==> src/rtl/adc_seq_pkg.sv <==
// Shared types and constants for the ADC sequencer scheduler: FSM states,
// sequencer command-word layout and bus widths.
package adc_seq_pkg;

  localparam int unsigned ADC_DATA_W = 12;
  localparam int unsigned ADC_CH_W   = 5;
  localparam int unsigned CSR_DATA_W = 16;
  localparam int unsigned CSR_ADDR_W = 10;

  localparam int unsigned RUN_BIT  = 0;
  localparam int unsigned MODE_LSB = 1;
  localparam int unsigned MODE_W   = 3;

  typedef enum logic [1:0] {
    IDLE    = 2'd0,
    CFG_WR  = 2'd1,
    RUN     = 2'd2,
    STOP_WR = 2'd3
  } state_e;

  // Sequencer command CSR word: run bit plus mode field, all other bits zero.
  function automatic logic [CSR_DATA_W-1:0] cmd_word(input logic run,
                                                     input logic [MODE_W-1:0] mode);
    logic [CSR_DATA_W-1:0] w;
    w                    = '0;
    w[RUN_BIT]           = run;
    w[MODE_LSB +: MODE_W] = mode;
    return w;
  endfunction

endpackage

==> src/rtl/adc_ch_accum.sv <==
// Per-channel sample accumulators; flags a result combinationally in the cycle
// the 2^AVG_LOG2-th sample of a channel is accepted.
module adc_ch_accum
  import adc_seq_pkg::*;
#(
  parameter int unsigned NUM_CH   = 8,
  parameter int unsigned AVG_LOG2 = 4
) (
  input  logic                  clk,
  input  logic                  rst_n,
  input  logic                  clr_i,
  input  logic                  acc_en_i,
  input  logic [ADC_CH_W-1:0]   ch_i,
  input  logic [ADC_DATA_W-1:0] data_i,
  output logic                  res_valid_c,
  output logic [ADC_CH_W-1:0]   res_ch_c,
  output logic [ADC_DATA_W-1:0] res_data_c
);

  localparam int unsigned ACC_W = ADC_DATA_W + AVG_LOG2;
  // A zero-width count is not legal; with AVG_LOG2 = 0 the count stays at 0.
  localparam int unsigned CNT_W = (AVG_LOG2 == 0) ? 1 : AVG_LOG2;
  localparam logic [CNT_W-1:0] CNT_LAST = CNT_W'((1 << AVG_LOG2) - 1);

  logic [ACC_W-1:0] acc_q [NUM_CH];
  logic [CNT_W-1:0] cnt_q [NUM_CH];

  logic [ACC_W-1:0] acc_sel;
  logic [CNT_W-1:0] cnt_sel;
  logic [ACC_W-1:0] sum;
  logic             last;

  // Select the addressed channel and form the running sum.
  always_comb begin
    acc_sel = '0;
    cnt_sel = '0;
    for (int unsigned c = 0; c < NUM_CH; c++) begin
      if (ch_i == ADC_CH_W'(c)) begin
        acc_sel = acc_q[c];
        cnt_sel = cnt_q[c];
      end
    end
    sum         = acc_sel + ACC_W'(data_i);
    last        = (cnt_sel == CNT_LAST);
    res_valid_c = acc_en_i && !clr_i && last;
    res_ch_c    = ch_i;
    res_data_c  = ADC_DATA_W'(sum >> AVG_LOG2);
  end

  always_ff @(posedge clk or negedge rst_n) begin
    if (!rst_n) begin
      for (int unsigned c = 0; c < NUM_CH; c++) begin
        acc_q[c] <= '0;
        cnt_q[c] <= '0;
      end
    end else if (clr_i) begin
      for (int unsigned c = 0; c < NUM_CH; c++) begin
        acc_q[c] <= '0;
        cnt_q[c] <= '0;
      end
    end else if (acc_en_i) begin
      for (int unsigned c = 0; c < NUM_CH; c++) begin
        if (ch_i == ADC_CH_W'(c)) begin
          if (last) begin
            acc_q[c] <= '0;
            cnt_q[c] <= '0;
          end else begin
            acc_q[c] <= sum;
            cnt_q[c] <= cnt_q[c] + CNT_W'(1);
          end
        end
      end
    end
  end

endmodule

==> src/rtl/adc_seq_scheduler.sv <==
// Master-side ADC sequencer controller: starts/stops the sequencer over the
// Avalon-MM bridge, averages per-channel samples and presents them valid/ready.
module adc_seq_scheduler
  import adc_seq_pkg::*;
#(
  parameter int unsigned            NUM_CH       = 8,
  parameter int unsigned            AVG_LOG2     = 4,
  parameter logic [CSR_ADDR_W-1:0]  SEQ_CMD_ADDR = 10'h000,
  parameter logic [MODE_W-1:0]      SEQ_MODE     = 3'd0
) (
  input  logic                  clk_clk,
  input  logic                  reset_reset_n,
  input  logic                  start,
  input  logic                  stop,
  output logic                  busy,
  output logic [CSR_ADDR_W-1:0] avm_address,
  output logic                  avm_write,
  output logic [CSR_DATA_W-1:0] avm_writedata,
  output logic [1:0]            avm_byteenable,
  output logic                  avm_burstcount,
  output logic                  avm_read,
  input  logic                  avm_waitrequest,
  input  logic                  rsp_valid,
  input  logic [ADC_CH_W-1:0]   rsp_channel,
  input  logic [ADC_DATA_W-1:0] rsp_data,
  output logic                  avg_valid,
  input  logic                  avg_ready,
  output logic [ADC_CH_W-1:0]   avg_channel,
  output logic [ADC_DATA_W-1:0] avg_data,
  output logic                  overrun
);

  state_e                  state_q;
  logic                    busy_q;
  logic                    avm_write_q;
  logic [CSR_ADDR_W-1:0]   avm_address_q;
  logic [CSR_DATA_W-1:0]   avm_writedata_q;

  logic                    avg_valid_q;
  logic [ADC_CH_W-1:0]     avg_channel_q;
  logic [ADC_DATA_W-1:0]   avg_data_q;
  logic                    overrun_q;

  logic                    acc_clr;
  logic                    acc_en;
  logic                    res_valid_c;
  logic [ADC_CH_W-1:0]     res_ch_c;
  logic [ADC_DATA_W-1:0]   res_data_c;

  // Partial sums are discarded on the transition into STOP_WR.
  assign acc_clr = (state_q == RUN) && stop;
  assign acc_en  = (state_q == RUN) && rsp_valid && (rsp_channel < ADC_CH_W'(NUM_CH));

  adc_ch_accum #(
    .NUM_CH   (NUM_CH),
    .AVG_LOG2 (AVG_LOG2)
  ) u_accum (
    .clk         (clk_clk),
    .rst_n       (reset_reset_n),
    .clr_i       (acc_clr),
    .acc_en_i    (acc_en),
    .ch_i        (rsp_channel),
    .data_i      (rsp_data),
    .res_valid_c (res_valid_c),
    .res_ch_c    (res_ch_c),
    .res_data_c  (res_data_c)
  );

  // Control FSM with registered bridge-master outputs.
  always_ff @(posedge clk_clk or negedge reset_reset_n) begin
    if (!reset_reset_n) begin
      state_q         <= IDLE;
      busy_q          <= 1'b0;
      avm_write_q     <= 1'b0;
      avm_address_q   <= '0;
      avm_writedata_q <= '0;
    end else begin
      case (state_q)
        IDLE: begin
          if (start) begin
            state_q         <= CFG_WR;
            busy_q          <= 1'b1;
            avm_write_q     <= 1'b1;
            avm_address_q   <= SEQ_CMD_ADDR;
            avm_writedata_q <= cmd_word(1'b1, SEQ_MODE);
          end
        end
        CFG_WR: begin
          if (!avm_waitrequest) begin
            state_q     <= RUN;
            avm_write_q <= 1'b0;
          end
        end
        RUN: begin
          if (stop) begin
            state_q         <= STOP_WR;
            avm_write_q     <= 1'b1;
            avm_address_q   <= SEQ_CMD_ADDR;
            avm_writedata_q <= cmd_word(1'b0, '0);
          end
        end
        STOP_WR: begin
          if (!avm_waitrequest) begin
            state_q     <= IDLE;
            busy_q      <= 1'b0;
            avm_write_q <= 1'b0;
          end
        end
        default: begin
          state_q     <= IDLE;
          busy_q      <= 1'b0;
          avm_write_q <= 1'b0;
        end
      endcase
    end
  end

  // Single-entry output register; a result arriving while it is held is dropped.
  always_ff @(posedge clk_clk or negedge reset_reset_n) begin
    if (!reset_reset_n) begin
      avg_valid_q   <= 1'b0;
      avg_channel_q <= '0;
      avg_data_q    <= '0;
      overrun_q     <= 1'b0;
    end else begin
      if (res_valid_c && (!avg_valid_q || avg_ready)) begin
        avg_valid_q   <= 1'b1;
        avg_channel_q <= res_ch_c;
        avg_data_q    <= res_data_c;
      end else begin
        if (res_valid_c) begin
          overrun_q <= 1'b1;
        end
        if (avg_valid_q && avg_ready) begin
          avg_valid_q <= 1'b0;
        end
      end
    end
  end

  assign busy           = busy_q;
  assign avm_write      = avm_write_q;
  assign avm_address    = avm_address_q;
  assign avm_writedata  = avm_writedata_q;
  assign avm_byteenable = 2'b11;
  assign avm_burstcount = 1'b1;
  assign avm_read       = 1'b0;
  assign avg_valid      = avg_valid_q;
  assign avg_channel    = avg_channel_q;
  assign avg_data       = avg_data_q;
  assign overrun        = overrun_q;

endmodule
==> config.mk <==
export PLATFORM = asap7
export DESIGN_NAME = adc_seq_scheduler
export DESIGN_NICKNAME = d
export VERILOG_FILES = /design/src/rtl/adc_seq_pkg.sv /design/src/rtl/adc_ch_accum.sv /design/src/rtl/adc_seq_scheduler.sv
export SDC_FILE = /design/constraint.sdc
export NUM_CORES = 1
export LEC_CHECK = 0
export ABC_AREA = 1
export BUFFER_PORTS_ARGS = -buffer_cell BUFx2_ASAP7_75t_R
export CAP_MARGIN = 40
export CORE_MARGIN = 1.2
export CORE_UTILIZATION = 30
export CORNER = BC
export DETAILED_ROUTE_END_ITERATION = 12
export GPL_TIMING_DRIVEN = 0
export PLACE_DENSITY_LB_ADDON = 0.2
export SLEW_MARGIN = 20
export SYNTH_ARGS = -nofsm -noshare
export SYNTH_HDL_FRONTEND = slang
export SYNTH_SLANG_ARGS = --single-unit
==> constraint.sdc <==
# times in ps, capacitances in fF
create_clock -name clk_clk -period 340 [get_ports clk_clk]
set_input_delay 0 -clock clk_clk [delete_from_list [all_inputs] [get_ports clk_clk]]
set_output_delay 0 -clock clk_clk [all_outputs]
set_load 0.5 [all_outputs]
# --- After elaboration in Yosys (flattened, before gate mapping) ---
# Index checks and enable logic that the tools add are counted.
word_totals:
  wordCells: 153
  out_inout_bits: 51
  input_bits: 24
  ff_bits: 209
op_classes:
  mux: 63
  n_reduce_logical: 38
  magnitude_cmp: 1
  n_eq_ne: 16
  bitwise_logic: 1
  addsub: 9
ops:
  columns: ["operator", "n"]
  rows:
  - ["$mux 16", 19]
  - ["$mux 128", 2]
  - ["$mux 4", 24]
  - ["$mux 32", 2]
  - ["$add 4x1->4 const B", 8]
  - ["$pmux 16 s2", 1]
  - ["$reduce_bool 2->1", 12]
  - ["$eq 5x3->1 const B", 4]
  - ["$mux 10", 2]
  - ["$pmux 10 s2", 1]
  - ["$reduce_and 2->1", 9]
  - ["$add 16x12->16", 1]
  - ["$eq 5x2->1 const B", 2]
  - ["$ne 2x2->1 const B", 5]
  - ["$reduce_and 3->1", 3]
  - ["$mux 2", 4]
  - ["$pmux 2 s4", 1]
  - ["$logic_and 1x1->1", 7]
  - ["$eq 5x1->1 const B", 1]
  - ["$logic_not 5->1", 1]
  - ["$lt 5x4->1 const B", 1]
  - ["$mux 1", 5]
  - ["$eq 2x2->1 const B", 2]
  - ["$eq 4x4->1 const B", 1]
  - ["9 further kinds", 10]

# --- Longest topological paths before layout ---
# Gate-level depths: netlist (run 1).
logic_depth:
  ltp_word: 14
  mapped_depth: 19

# --- Cells and area by module ---
# A second synthesis (run 1) with hierarchy kept.
hier_totals:
  cells_unflattened: 1381
  hier_area_um2: 181.754
by_module_without_submodules:
  columns: ["module", "n_inst", "area_per_inst_um2", "cells_per_inst"]
  rows:
  - ["adc_ch_accum", 1, 161.284, 1224]
  - ["adc_seq_scheduler", 1, 20.470, 157]

# --- Worst setup path after synthesis (run 1) ---
# OpenSTA, ideal clock, no wires.
synth_path:
  path_kind: "input to register"
  start: "in rsp_channel[0]"
  end: "reg u_accum.acc_q[40] (netlist name)"
  setup_slack_ps: 34.0
  arrival_ps: 290.6
  required_ps: 324.6
  path_stages: 16
  path_cell_list: "BUFx4f NOR3x1 NAND2x2 BUFx3 OAI22x1 NOR2x1 NAND2x1 FAx1 INVx1 OAI21x1 AOI21x1 NAND2x1 NAND2x1 XOR2x2 NAND2x2 OAI21x1"
synth_via:
  elab_chain_len: 14
  word_cells_on_any_way: 35
  classes_between: "add/sub (1); order compare (1); eq/ne (8); mux (20); reduce/logical (5)"
synth_lines:
  columns: ["element", "line", "text"]
  rows:
  - ["from (decl)", "adc_seq_scheduler.sv:24", "input logic [ADC_CH_W-1:0] rsp_channel,"]
  - ["$logic_not 5->1", "adc_ch_accum.sv:38", "if (ch_i == ADC_CH_W'(c)) begin"]
  - ["$mux 16 or $mux 4 (tied branches) (8 in series)", "adc_ch_accum.sv:38", null]
  - ["$add 16x12->16 or $eq 4x4->1 (tied branches)", "adc_ch_accum.sv:43, adc_ch_accum.sv:44", null]
  - ["$mux 16", "adc_ch_accum.sv:64", "if (last) begin"]
  - ["$mux 16", "adc_ch_accum.sv:63", "if (ch_i == ADC_CH_W'(c)) begin"]
  - ["$mux 128", "adc_ch_accum.sv:61", "end else if (acc_en_i) begin"]
  - ["$mux 128", "adc_ch_accum.sv:56", "end else if (clr_i) begin"]
  - ["to (signal, indexed assignment)", "adc_ch_accum.sv:68", "acc_q[c] <= sum;"]
  - ["to (decl)", "adc_ch_accum.sv:25", "logic [ACC_W-1:0] acc_q [NUM_CH];"]
# Parallel ways exist; a longest one is shown, timed or not. The select of a mux whose other input is x is not followed.
# A chain may end at the register's enable or synchronous reset.

# --- Worst setup path after layout (run 1) ---
layout_path:
  start: "in rsp_channel[0]"
  end: "reg u_accum.acc_q[8] (netlist name)"
# The elaborated chain is that of the path after synthesis.

==> impl_metrics.prom, run 1 <==
# TYPE chip_impl_metric gauge
chip_impl_metric{name="flip_flop_and_latch_count_after_synthesis",unit=""} 183
chip_impl_metric{name="crit_fanout",unit=""} 10
chip_impl_metric{name="cts_sinks",unit=""} 183
chip_impl_metric{name="drt_first_iter_violations",unit=""} 228
chip_impl_info{name="tritoncts",value="done"} 1
chip_impl_metric{name="placement_rows",unit=""} 90
chip_impl_info{name="slowest_stage",value="NOR3x1_ASAP7_75t_R"} 1
chip_impl_metric{name="core_area",unit="µm²"} 595.7
chip_impl_info{name="critPathCaptureType",value="register"} 1
chip_impl_metric{name="insertedDiodeCount",unit=""} 0
chip_impl_metric{name="netlist-cell-type-count",unit=""} 44
chip_impl_metric{name="syn2layout_area_growth",unit="%"} 16.74
chip_impl_metric{name="power_density",unit="nW/µm²"} 19270
chip_impl_metric{name="synth-warning-count",unit=""} 1
chip_impl_metric{name="timing.critical_path.arrival",unit="ps"} 364
chip_impl_metric{name="drive_gt1_share",unit="%"} 25.42
chip_impl_metric{name="synthCells",unit=""} 1372
chip_impl_info{name="path_class",value="in -> reg"} 1
chip_impl_info{name="clock_tree_root_buffer_cell",value="BUFx8_ASAP7_75t_R"} 1
chip_impl_metric{name="timing.fmax",unit="GHz"} 3.131
chip_impl_metric{name="worst_clock_skew",unit="ps"} 10.64
chip_impl_info{name="synth_commonest_cells",value="INVx1_ASAP7_75t_R (207), DFFASRHQNx1_ASAP7_75t_R (183), NAND2x1_ASAP7_75t_R (172), AOI21x1_ASAP7_75t_R (137), NOR2x1_ASAP7_75t_R (123)"} 1
chip_impl_metric{name="yosys.area.top_type_share",unit="%"} 38.28
chip_impl_info{name="holdCritPathClass",value="in -> reg"} 1
chip_impl_metric{name="via_per_inst",unit=""} 6.666
chip_impl_metric{name="final-max-slew-violation-count",unit=""} 0
chip_impl_metric{name="post-layout-total-power",unit="W"} 0.004077
chip_impl_metric{name="place_hpwl",unit="µm"} 3559
chip_impl_metric{name="design.die.area",unit="µm²"} 727.8
chip_impl_metric{name="grt_first_pass_wirelength",unit="µm"} 7044
chip_impl_metric{name="routed_wire_length",unit="µm"} 4842
chip_impl_metric{name="synthesis.area",unit="µm²"} 181.2
chip_impl_metric{name="p_leak",unit="nW"} 119.5
chip_impl_metric{name="pin_count",unit=""} 75
chip_impl_metric{name="place.port_buffers",unit=""} 42
chip_impl_info{name="synthDominantAreaCellType",value="DFFASRHQNx1_ASAP7_75t_R"} 1
chip_impl_metric{name="gr-usage-all-layers",unit="%"} 8.140
chip_impl_metric{name="per_instance_average_area_after_synthesis",unit="µm²"} 0.1321
chip_impl_info{name="top_cells_by_area_in_the_synthesized_netlist",value="DFFASRHQNx1_ASAP7_75t_R (38%), AOI21x1_ASAP7_75t_R (8.8%), NAND2x1_ASAP7_75t_R (8.3%)"} 1
chip_impl_info{name="crit_top_cell",value="NAND2x1_ASAP7_75t_R"} 1
chip_impl_info{name="outcome",value="completed"} 1
chip_impl_metric{name="dieWidth",unit="µm"} 26.98
chip_impl_metric{name="crit_path_time_final",unit="ps"} 319.4
chip_impl_metric{name="peak_supply_drop",unit="V"} 0.007071
chip_impl_metric{name="worst_pin_slew",unit="ps"} 175.0
chip_impl_metric{name="total_number_of_vias",unit=""} 12630
chip_impl_metric{name="grt_pass1_vias",unit=""} 11120
chip_impl_metric{name="timing.max_cap.violations",unit=""} 0
chip_impl_metric{name="cts_inserted_buffers",unit=""} 17
chip_impl_metric{name="detail_route.first_pass.iterations",unit=""} 4
chip_impl_info{name="timing.critical_path.cells",value="BUFx2 > BUFx4f > NOR3x1 > NAND2x2 > BUFx3 > OAI22x1 > NOR2x1 > NAND2x1 > FAx1 > INVx1 > OAI21x1 > AOI21x1 > NAND2x1 > NAND2x1 > XOR2x2 > NAND2x2 > AOI21x1"} 1
chip_impl_metric{name="ctsHtreeMaxLevel",unit=""} 4
chip_impl_metric{name="final-setup-viol-count",unit=""} 0
chip_impl_metric{name="ant_nets",unit=""} 0
chip_impl_metric{name="seq_area_frac_synth",unit="%"} 38.28
chip_impl_info{name="rsz0062_at_grt",value="false"} 1
chip_impl_metric{name="timing.critical_path.slowest_cell_delay",unit="ps"} 44
chip_impl_metric{name="final_global_route_overflow_total",unit=""} 0
chip_impl_metric{name="worstSkewPairLatency",unit="ps"} 67
chip_impl_metric{name="synth-async-reset-ratio",unit="%"} 100.0
chip_impl_info{name="start_kind",value="input port"} 1
chip_impl_metric{name="clkTransAtPathRegs",unit="ps"} 11
chip_impl_metric{name="die_y",unit="µm"} 26.98
chip_impl_metric{name="worst-endpoint-required",unit="ps"} 384
chip_impl_info{name="dominantRegCellSynth",value="DFFASRHQNx1_ASAP7_75t_R"} 1
chip_impl_metric{name="finalHoldViolations",unit=""} 0
chip_impl_metric{name="final_nets",unit=""} 1727
chip_impl_metric{name="slew-limit-headroom",unit="%"} 45.30
chip_impl_metric{name="layout.core_utilization",unit="%"} 35.51
chip_impl_metric{name="wire_per_inst",unit="µm"} 2.555
chip_impl_metric{name="cts-root-to-sink-buffers",unit=""} 2
chip_impl_metric{name="drt_drc_violations_left",unit=""} 0
chip_impl_info{name="synth_most_common_cell",value="INVx1_ASAP7_75t_R"} 1
chip_impl_metric{name="start_util",unit="%"} 30.42
chip_impl_metric{name="timing.final.crit_share",unit="%"} 93.94
chip_impl_metric{name="largest_net_degree_at_the_start_of_global_routing",unit=""} 67
chip_impl_metric{name="place_congestion",unit=""} 0.5611
-- layer usage --
metal  up-vias  global-route usage, %  routed length [µm]
M1        4754                      -                   -
M2        7260                  19.47                2018
M3         565                  16.37                2378
M4          53                  2.409                 375
M5           0                  1.446                  70
M6           0                      0                   0
M7           -                      0                   0
-- repair_timing --
| action | 4_1_cts | 5_1_grt |
|---|---|---|
| gates resized for setup | 0 | 1 |
| endpoints found under the hold margin | 207 | 0 |
| hold buffers | 49 | 0 |
| setup buffers | 0 | 6 |
| setup endpoints to repair | 0 | 38 |
-- area by class of cell --
class	count	area (µm²)
clock buffers	22	6.197
well taps	180	5.249
plain buffers	83	7.130
fillers	2862	384.2
repair buffers	101	8.835
tie cells	212	9.273
clock inverters	10	0.8165
multi-input cells	887	94.95
flip-flops and latches	183	69.37
inverters	217	9.739
-- worst paths after layout --
kind,start,endpoint,slack (ps),depth (start not counted)
min in group asynchronous,reset_reset_n,u_accum.acc_q[103]$_DFFE_PN0P_,8,7
max in group asynchronous,reset_reset_n,avg_data[2]$_DFFE_PN0P_,238,8
min,rsp_data[0],u_accum.acc_q[48]$_DFFE_PN0P_,3,6
max reg2reg,u_accum.cnt_q[8]$_DFFE_PN0P_,u_accum.cnt_q[29]$_DFFE_PN0P_,22,11
min reg2reg,avg_data[0]$_DFFE_PN0P_,avg_data[0]$_DFFE_PN0P_,40,1
max,rsp_channel[0],u_accum.acc_q[8]$_DFFE_PN0P_,21,17
-- power by group --
part | leakage [nW] | switching [W] | internal, W
clock network | 6.76 | 0.000365 | 0.000539
logic | 90.6 | 0.000895 | 0.000688
registers | 22.1 | 0.000261 | 0.00133
-- critical path, delay by kind of cell --
family	cells	cell delay, ps
AND/OR/NAND/NOR	7	152
adder cells (fa/ha/maj)	1	28
AO/OA/AOI/OAI	4	60
buffers and inverters	4	74
XOR/XNOR	1	29
-- registers in the layout (all words and copies together), names as in the netlist --
register,count
state_q,2
overrun,1
busy,1
u_accum.acc_q,128
avg_valid,1
u_accum.cnt_q,32
avg_channel,5
avm_writedata,1
avg_data,12
-- per-stage QoR --
stage	instances	TNS (ps)	setup WS [ps]	hold slack, ps	area, µm²
after detailed placement	1807	-4051	-41.41	17.14	199.7
after CTS	1888	0	12.44	1.078	210.3
after floorplan	1582	0	33.96	-16.90	190.4
final	1895	0	20.60	3.448	211.6
after global routing	1895	0	11.35	1.436	211.6
after global placement	1804	-4083	-42.13	20.34	198.7
-- kinds of logic (layout without fill, tap and decap cells) --
family / count (synthesis) / count (layout) / share of synthesized area [%]
and+or+nand+nor: 557 / 557 / 30.94
buffers and inverters: 300 / 433 / 9.309
xor gates and xnor gates: 18 / 18 / 1.593
DFF: 183 / 183 / 38.28
adders and majority gates: 2 / 2 / 0.1851
AOI/OAI and AO/OA: 310 / 310 / 19.64
other: 2 / 212 / 0.04827
-- layout by cell type, fill, tap and decap left out, types with 6 or more instances in the layout --
| cell | Yosys | layout |
|---|---|---|
| NOR3x1_ASAP7_75t_R | 25 | 25 |
| INVx3_ASAP7_75t_R | 2 | 8 |
| AND2x2_ASAP7_75t_R | 113 | 113 |
| NOR2x2_ASAP7_75t_R | 13 | 13 |
| OR2x2_ASAP7_75t_R | 12 | 12 |
| BUFx2_ASAP7_75t_R | 65 | 156 |
| AO21x1_ASAP7_75t_R | 48 | 48 |
| NOR2x1_ASAP7_75t_R | 123 | 123 |
| INVx1_ASAP7_75t_R | 207 | 207 |
| BUFx6f_ASAP7_75t_R | 6 | 12 |
| XOR2x2_ASAP7_75t_R | 17 | 17 |
| BUFx16f_ASAP7_75t_R | 0 | 20 |
| BUFx3_ASAP7_75t_R | 6 | 6 |
| AND3x1_ASAP7_75t_R | 18 | 18 |
| AOI21x1_ASAP7_75t_R | 137 | 137 |
| OAI22x1_ASAP7_75t_R | 7 | 7 |
| INVx2_ASAP7_75t_R | 6 | 6 |
| NAND3x1_ASAP7_75t_R | 47 | 47 |
| OA21x2_ASAP7_75t_R | 17 | 17 |
| TIEHIx1_ASAP7_75t_R | 1 | 186 |
| NAND2x2_ASAP7_75t_R | 15 | 16 |
| OAI21x1_ASAP7_75t_R | 62 | 62 |
| NAND2x1_ASAP7_75t_R | 172 | 171 |
| TIELOx1_ASAP7_75t_R | 1 | 26 |
| DFFASRHQNx1_ASAP7_75t_R | 183 | 183 |
| OA211x2_ASAP7_75t_R | 14 | 14 |
| AOI22x1_ASAP7_75t_R | 16 | 16 |
No activity file was read; power rests on OpenSTA's default activity.
==> run 2: changes to the inputs <==
--- a/config.mk
+++ b/config.mk
@@ -7,10 +7,11 @@
 export LEC_CHECK = 0
 export ABC_AREA = 1
-export BUFFER_PORTS_ARGS = -buffer_cell BUFx2_ASAP7_75t_R
 export CAP_MARGIN = 40
+export CORE_ASPECT_RATIO = 1.75
 export CORE_MARGIN = 1.2
 export CORE_UTILIZATION = 30
 export CORNER = BC
 export DETAILED_ROUTE_END_ITERATION = 12
+export DONT_BUFFER_PORTS = 1
 export GPL_TIMING_DRIVEN = 0
 export PLACE_DENSITY_LB_ADDON = 0.2
--- a/constraint.sdc
+++ b/constraint.sdc
@@ -3,3 +3,3 @@
 set_input_delay 0 -clock clk_clk [delete_from_list [all_inputs] [get_ports clk_clk]]
 set_output_delay 0 -clock clk_clk [all_outputs]
-set_load 0.5 [all_outputs]
+set_load 2 [all_outputs]
==> run 2 against run 1 <==
Compared with the run above:
- utilization increased by 0.15 points
- register-to-register slack lost 2 ps
- clock power hardly changed
- cell area rose by 0.32%
- non-clock buffer count shrank 10
- count of clock-buffer cells in the layout is the same
- worst setup slack worse by 5.2 ps
==> impl_metrics.prom, run 2 (synthesized netlist as in run 1, its figures left out) <==
# TYPE chip_impl_metric gauge
chip_impl_metric{name="timing.critical_path.slowest_cell_delay",unit="ps"} 31
chip_impl_info{name="rsz0062_at_grt",value="false"} 1
chip_impl_info{name="path_class",value="in -> reg"} 1
chip_impl_metric{name="timing.fmax",unit="GHz"} 3.081
chip_impl_metric{name="peak_supply_drop",unit="V"} 0.005909
chip_impl_metric{name="crit_path_time_final",unit="ps"} 324.6
chip_impl_metric{name="die_y",unit="µm"} 34.91
chip_impl_metric{name="routed_wire_length",unit="µm"} 5106
chip_impl_metric{name="insertedDiodeCount",unit=""} 0
chip_impl_metric{name="timing.max_cap.violations",unit=""} 0
chip_impl_metric{name="layout.core_utilization",unit="%"} 35.66
chip_impl_metric{name="timing.setup.tns",unit="ps"} 0
chip_impl_info{name="slowest_stage",value="FAx1_ASAP7_75t_R"} 1
chip_impl_metric{name="clkTransAtPathRegs",unit="ps"} 12
chip_impl_metric{name="drive_gt1_share",unit="%"} 25.00
chip_impl_metric{name="wire_per_inst",unit="µm"} 2.629
chip_impl_metric{name="worst-endpoint-required",unit="ps"} 383
chip_impl_metric{name="cts_sinks",unit=""} 183
chip_impl_metric{name="post-layout-total-power",unit="W"} 0.004091
chip_impl_metric{name="layout.area.seq",unit="µm²"} 69.37
chip_impl_metric{name="place_congestion",unit=""} 0.5817
chip_impl_metric{name="place_hpwl",unit="µm"} 3852
chip_impl_info{name="crit_start",value="rsp_channel[0]"} 1
chip_impl_metric{name="total_number_of_vias",unit=""} 12640
chip_impl_metric{name="final_global_route_overflow_total",unit=""} 0
chip_impl_metric{name="pin_count",unit=""} 75
chip_impl_metric{name="worstSkewPairLatency",unit="ps"} 63
chip_impl_metric{name="grt_first_pass_wirelength",unit="µm"} 7327
chip_impl_info{name="layout.cells.most_common_list",value="INVx1_ASAP7_75t_R (207), TIEHIx1_ASAP7_75t_R (186), DFFASRHQNx1_ASAP7_75t_R (183), NAND2x1_ASAP7_75t_R (171), BUFx2_ASAP7_75t_R (150)"} 1
chip_impl_metric{name="final-setup-viol-count",unit=""} 0
chip_impl_info{name="tritoncts",value="done"} 1
chip_impl_metric{name="place.port_buffers",unit=""} 0
chip_impl_metric{name="final_nets",unit=""} 1717
chip_impl_metric{name="via_per_inst",unit=""} 6.506
chip_impl_metric{name="drt_drc_violations_left",unit=""} 0
chip_impl_metric{name="finalHoldViolations",unit=""} 0
chip_impl_metric{name="dp_worst_setup_slack",unit="ps"} -42.16
chip_impl_info{name="timing.critical_path.cells",value="BUFx4f > INVx3 > NOR3x2 > NAND2x1 > BUFx3 > OAI22x1 > NOR2x1 > NAND2x1 > FAx1 > AOI21x1 > OAI21x1 > OAI21x1 > NAND2x1 > AOI21x1 > BUFx2 > NOR2x1 > BUFx2 > AOI21x1 > BUFx2"} 1
chip_impl_info{name="final_common_cell",value="INVx1_ASAP7_75t_R"} 1
chip_impl_metric{name="cts-root-to-sink-buffers",unit=""} 2
chip_impl_metric{name="dieWidth",unit="µm"} 20.98
chip_impl_info{name="critPathCaptureType",value="register"} 1
chip_impl_metric{name="ant_nets",unit=""} 0
chip_impl_metric{name="area_of_the_multi_input_gates",unit="µm²"} 95.08
chip_impl_metric{name="worst_clock_skew",unit="ps"} 6.586
chip_impl_metric{name="crit_fanout",unit=""} 10
chip_impl_metric{name="cts_inserted_buffers",unit=""} 17
chip_impl_metric{name="largest_net_degree_at_the_start_of_global_routing",unit=""} 129
chip_impl_metric{name="p_leak",unit="nW"} 118.4
chip_impl_metric{name="core_area",unit="µm²"} 595.1
chip_impl_info{name="outcome",value="completed"} 1
chip_impl_metric{name="nFillCells",unit=""} 2880
chip_impl_metric{name="detail_route.first_pass.iterations",unit=""} 4
chip_impl_metric{name="worst_pin_slew",unit="ps"} 224.0
chip_impl_info{name="largest-register",value="u_accum.acc_q"} 1
chip_impl_metric{name="timing.final.crit_share",unit="%"} 95.48
chip_impl_metric{name="grt_pass1_vias",unit=""} 11540
chip_impl_info{name="holdCritPathClass",value="in -> async"} 1
chip_impl_info{name="clock_tree_root_buffer_cell",value="BUFx8_ASAP7_75t_R"} 1
chip_impl_metric{name="ctsHtreeMaxLevel",unit=""} 4
chip_impl_metric{name="timing.critical_path.arrival",unit="ps"} 368
chip_impl_metric{name="gr-usage-all-layers",unit="%"} 8.481
chip_impl_info{name="crit-reg2reg-launch",value="u_accum.acc_q[48]$_DFFE_PN0P_"} 1
chip_impl_metric{name="start_util",unit="%"} 30.45
chip_impl_metric{name="final-max-slew-violation-count",unit=""} 0
chip_impl_info{name="start_kind",value="input port"} 1
chip_impl_metric{name="placement_rows",unit=""} 119
chip_impl_metric{name="power_density",unit="nW/µm²"} 19280
chip_impl_metric{name="largest_reg_flops",unit=""} 128
chip_impl_metric{name="design.die.area",unit="µm²"} 732.4
chip_impl_metric{name="syn2layout_area_growth",unit="%"} 17.11
chip_impl_metric{name="drt_first_iter_violations",unit=""} 207
chip_impl_metric{name="slew-limit-headroom",unit="%"} 30.01
chip_impl_metric{name="post-route-worst-setup-slack",unit="ps"} 15.38
## run 2: worst max-delay path, delay by kind of cell
family          cells  cell delay, ps
compound gates      6             104
simple gates        6             114
fa+ha+maj           1              31
buf+inv             6             103
## run 2: cell type report
| type | instances | area share (%) |
|---|---|---|
| clock inverter | 9 | 0.3641 |
| sequential | 183 | 32.69 |
| clock buffer | 22 | 2.947 |
| buffer | 83 | 3.366 |
| tie | 212 | 4.369 |
| multi-input combinational | 887 | 44.80 |
| tap | 238 | 3.270 |
| timing repair buffer | 91 | 3.607 |
| inverter | 217 | 4.589 |
## run 2: final timing paths
kind                                                      end  slack (ps)  cells past startpoint
min in group clk_clk                  avg_data[5]$_DFFE_PN0P_           4                      5
worst max-delay path                  avg_data[6]$_DFFE_PN0P_          15                     19
worst max register to register        avg_data[6]$_DFFE_PN0P_          20                     18
max in group asynchronous            avg_data[11]$_DFFE_PN0P_         228                      7
worst min register to register       avg_data[10]$_DFFE_PN0P_          49                      2
worst min-delay path            u_accum.acc_q[72]$_DFFE_PN0P_         0.2                      6
## run 2: per-stage QoR
step	cells	hold WS (ps)	area (µm²)
2_1_floorplan	1582	-16.90	190.4
3_3_place_gp	1820	5.398	197.3
3_5_place_dp	1821	-8.995	197.8
4_1_cts	1939	0.5541	211.3
5_1_grt	1942	0.3989	212.2
6_report	1942	0.1819	212.2
## run 2: routing by layer
metal	routed length (µm)	global-route usage (%)	share of wire, %	vias to the layer above
M1	-	-	-	4733
M2	1687	16.17	33	7365
M3	3004	20.81	59	482
M4	289	1.308	5.7	55
M5	124	2.147	2.4	0
M6	0	0	0	0
M7	0	0	0	-
## run 2: where the power goes
| part | leakage [nW] | internal, W | switching, W | total, W |
|---|---|---|---|---|
| clock | 6.82 | 0.000541 | 0.000360 | 0.000901 |
| sequential | 22.1 | 0.00133 | 0.000261 | 0.00159 |
| combinational | 89.5 | 0.000684 | 0.000915 | 0.00160 |
## run 2: repair_timing
| item | CTS | global route |
|---|---|---|
| hold buffers | 85 | 0 |
| setup endpoints to repair | 2 | 57 |
| setup buffers | 2 | 2 |
| gates resized for setup | 0 | 3 |
| hold endpoints to repair | 260 | 0 |
| cloned | 0 | 0 |
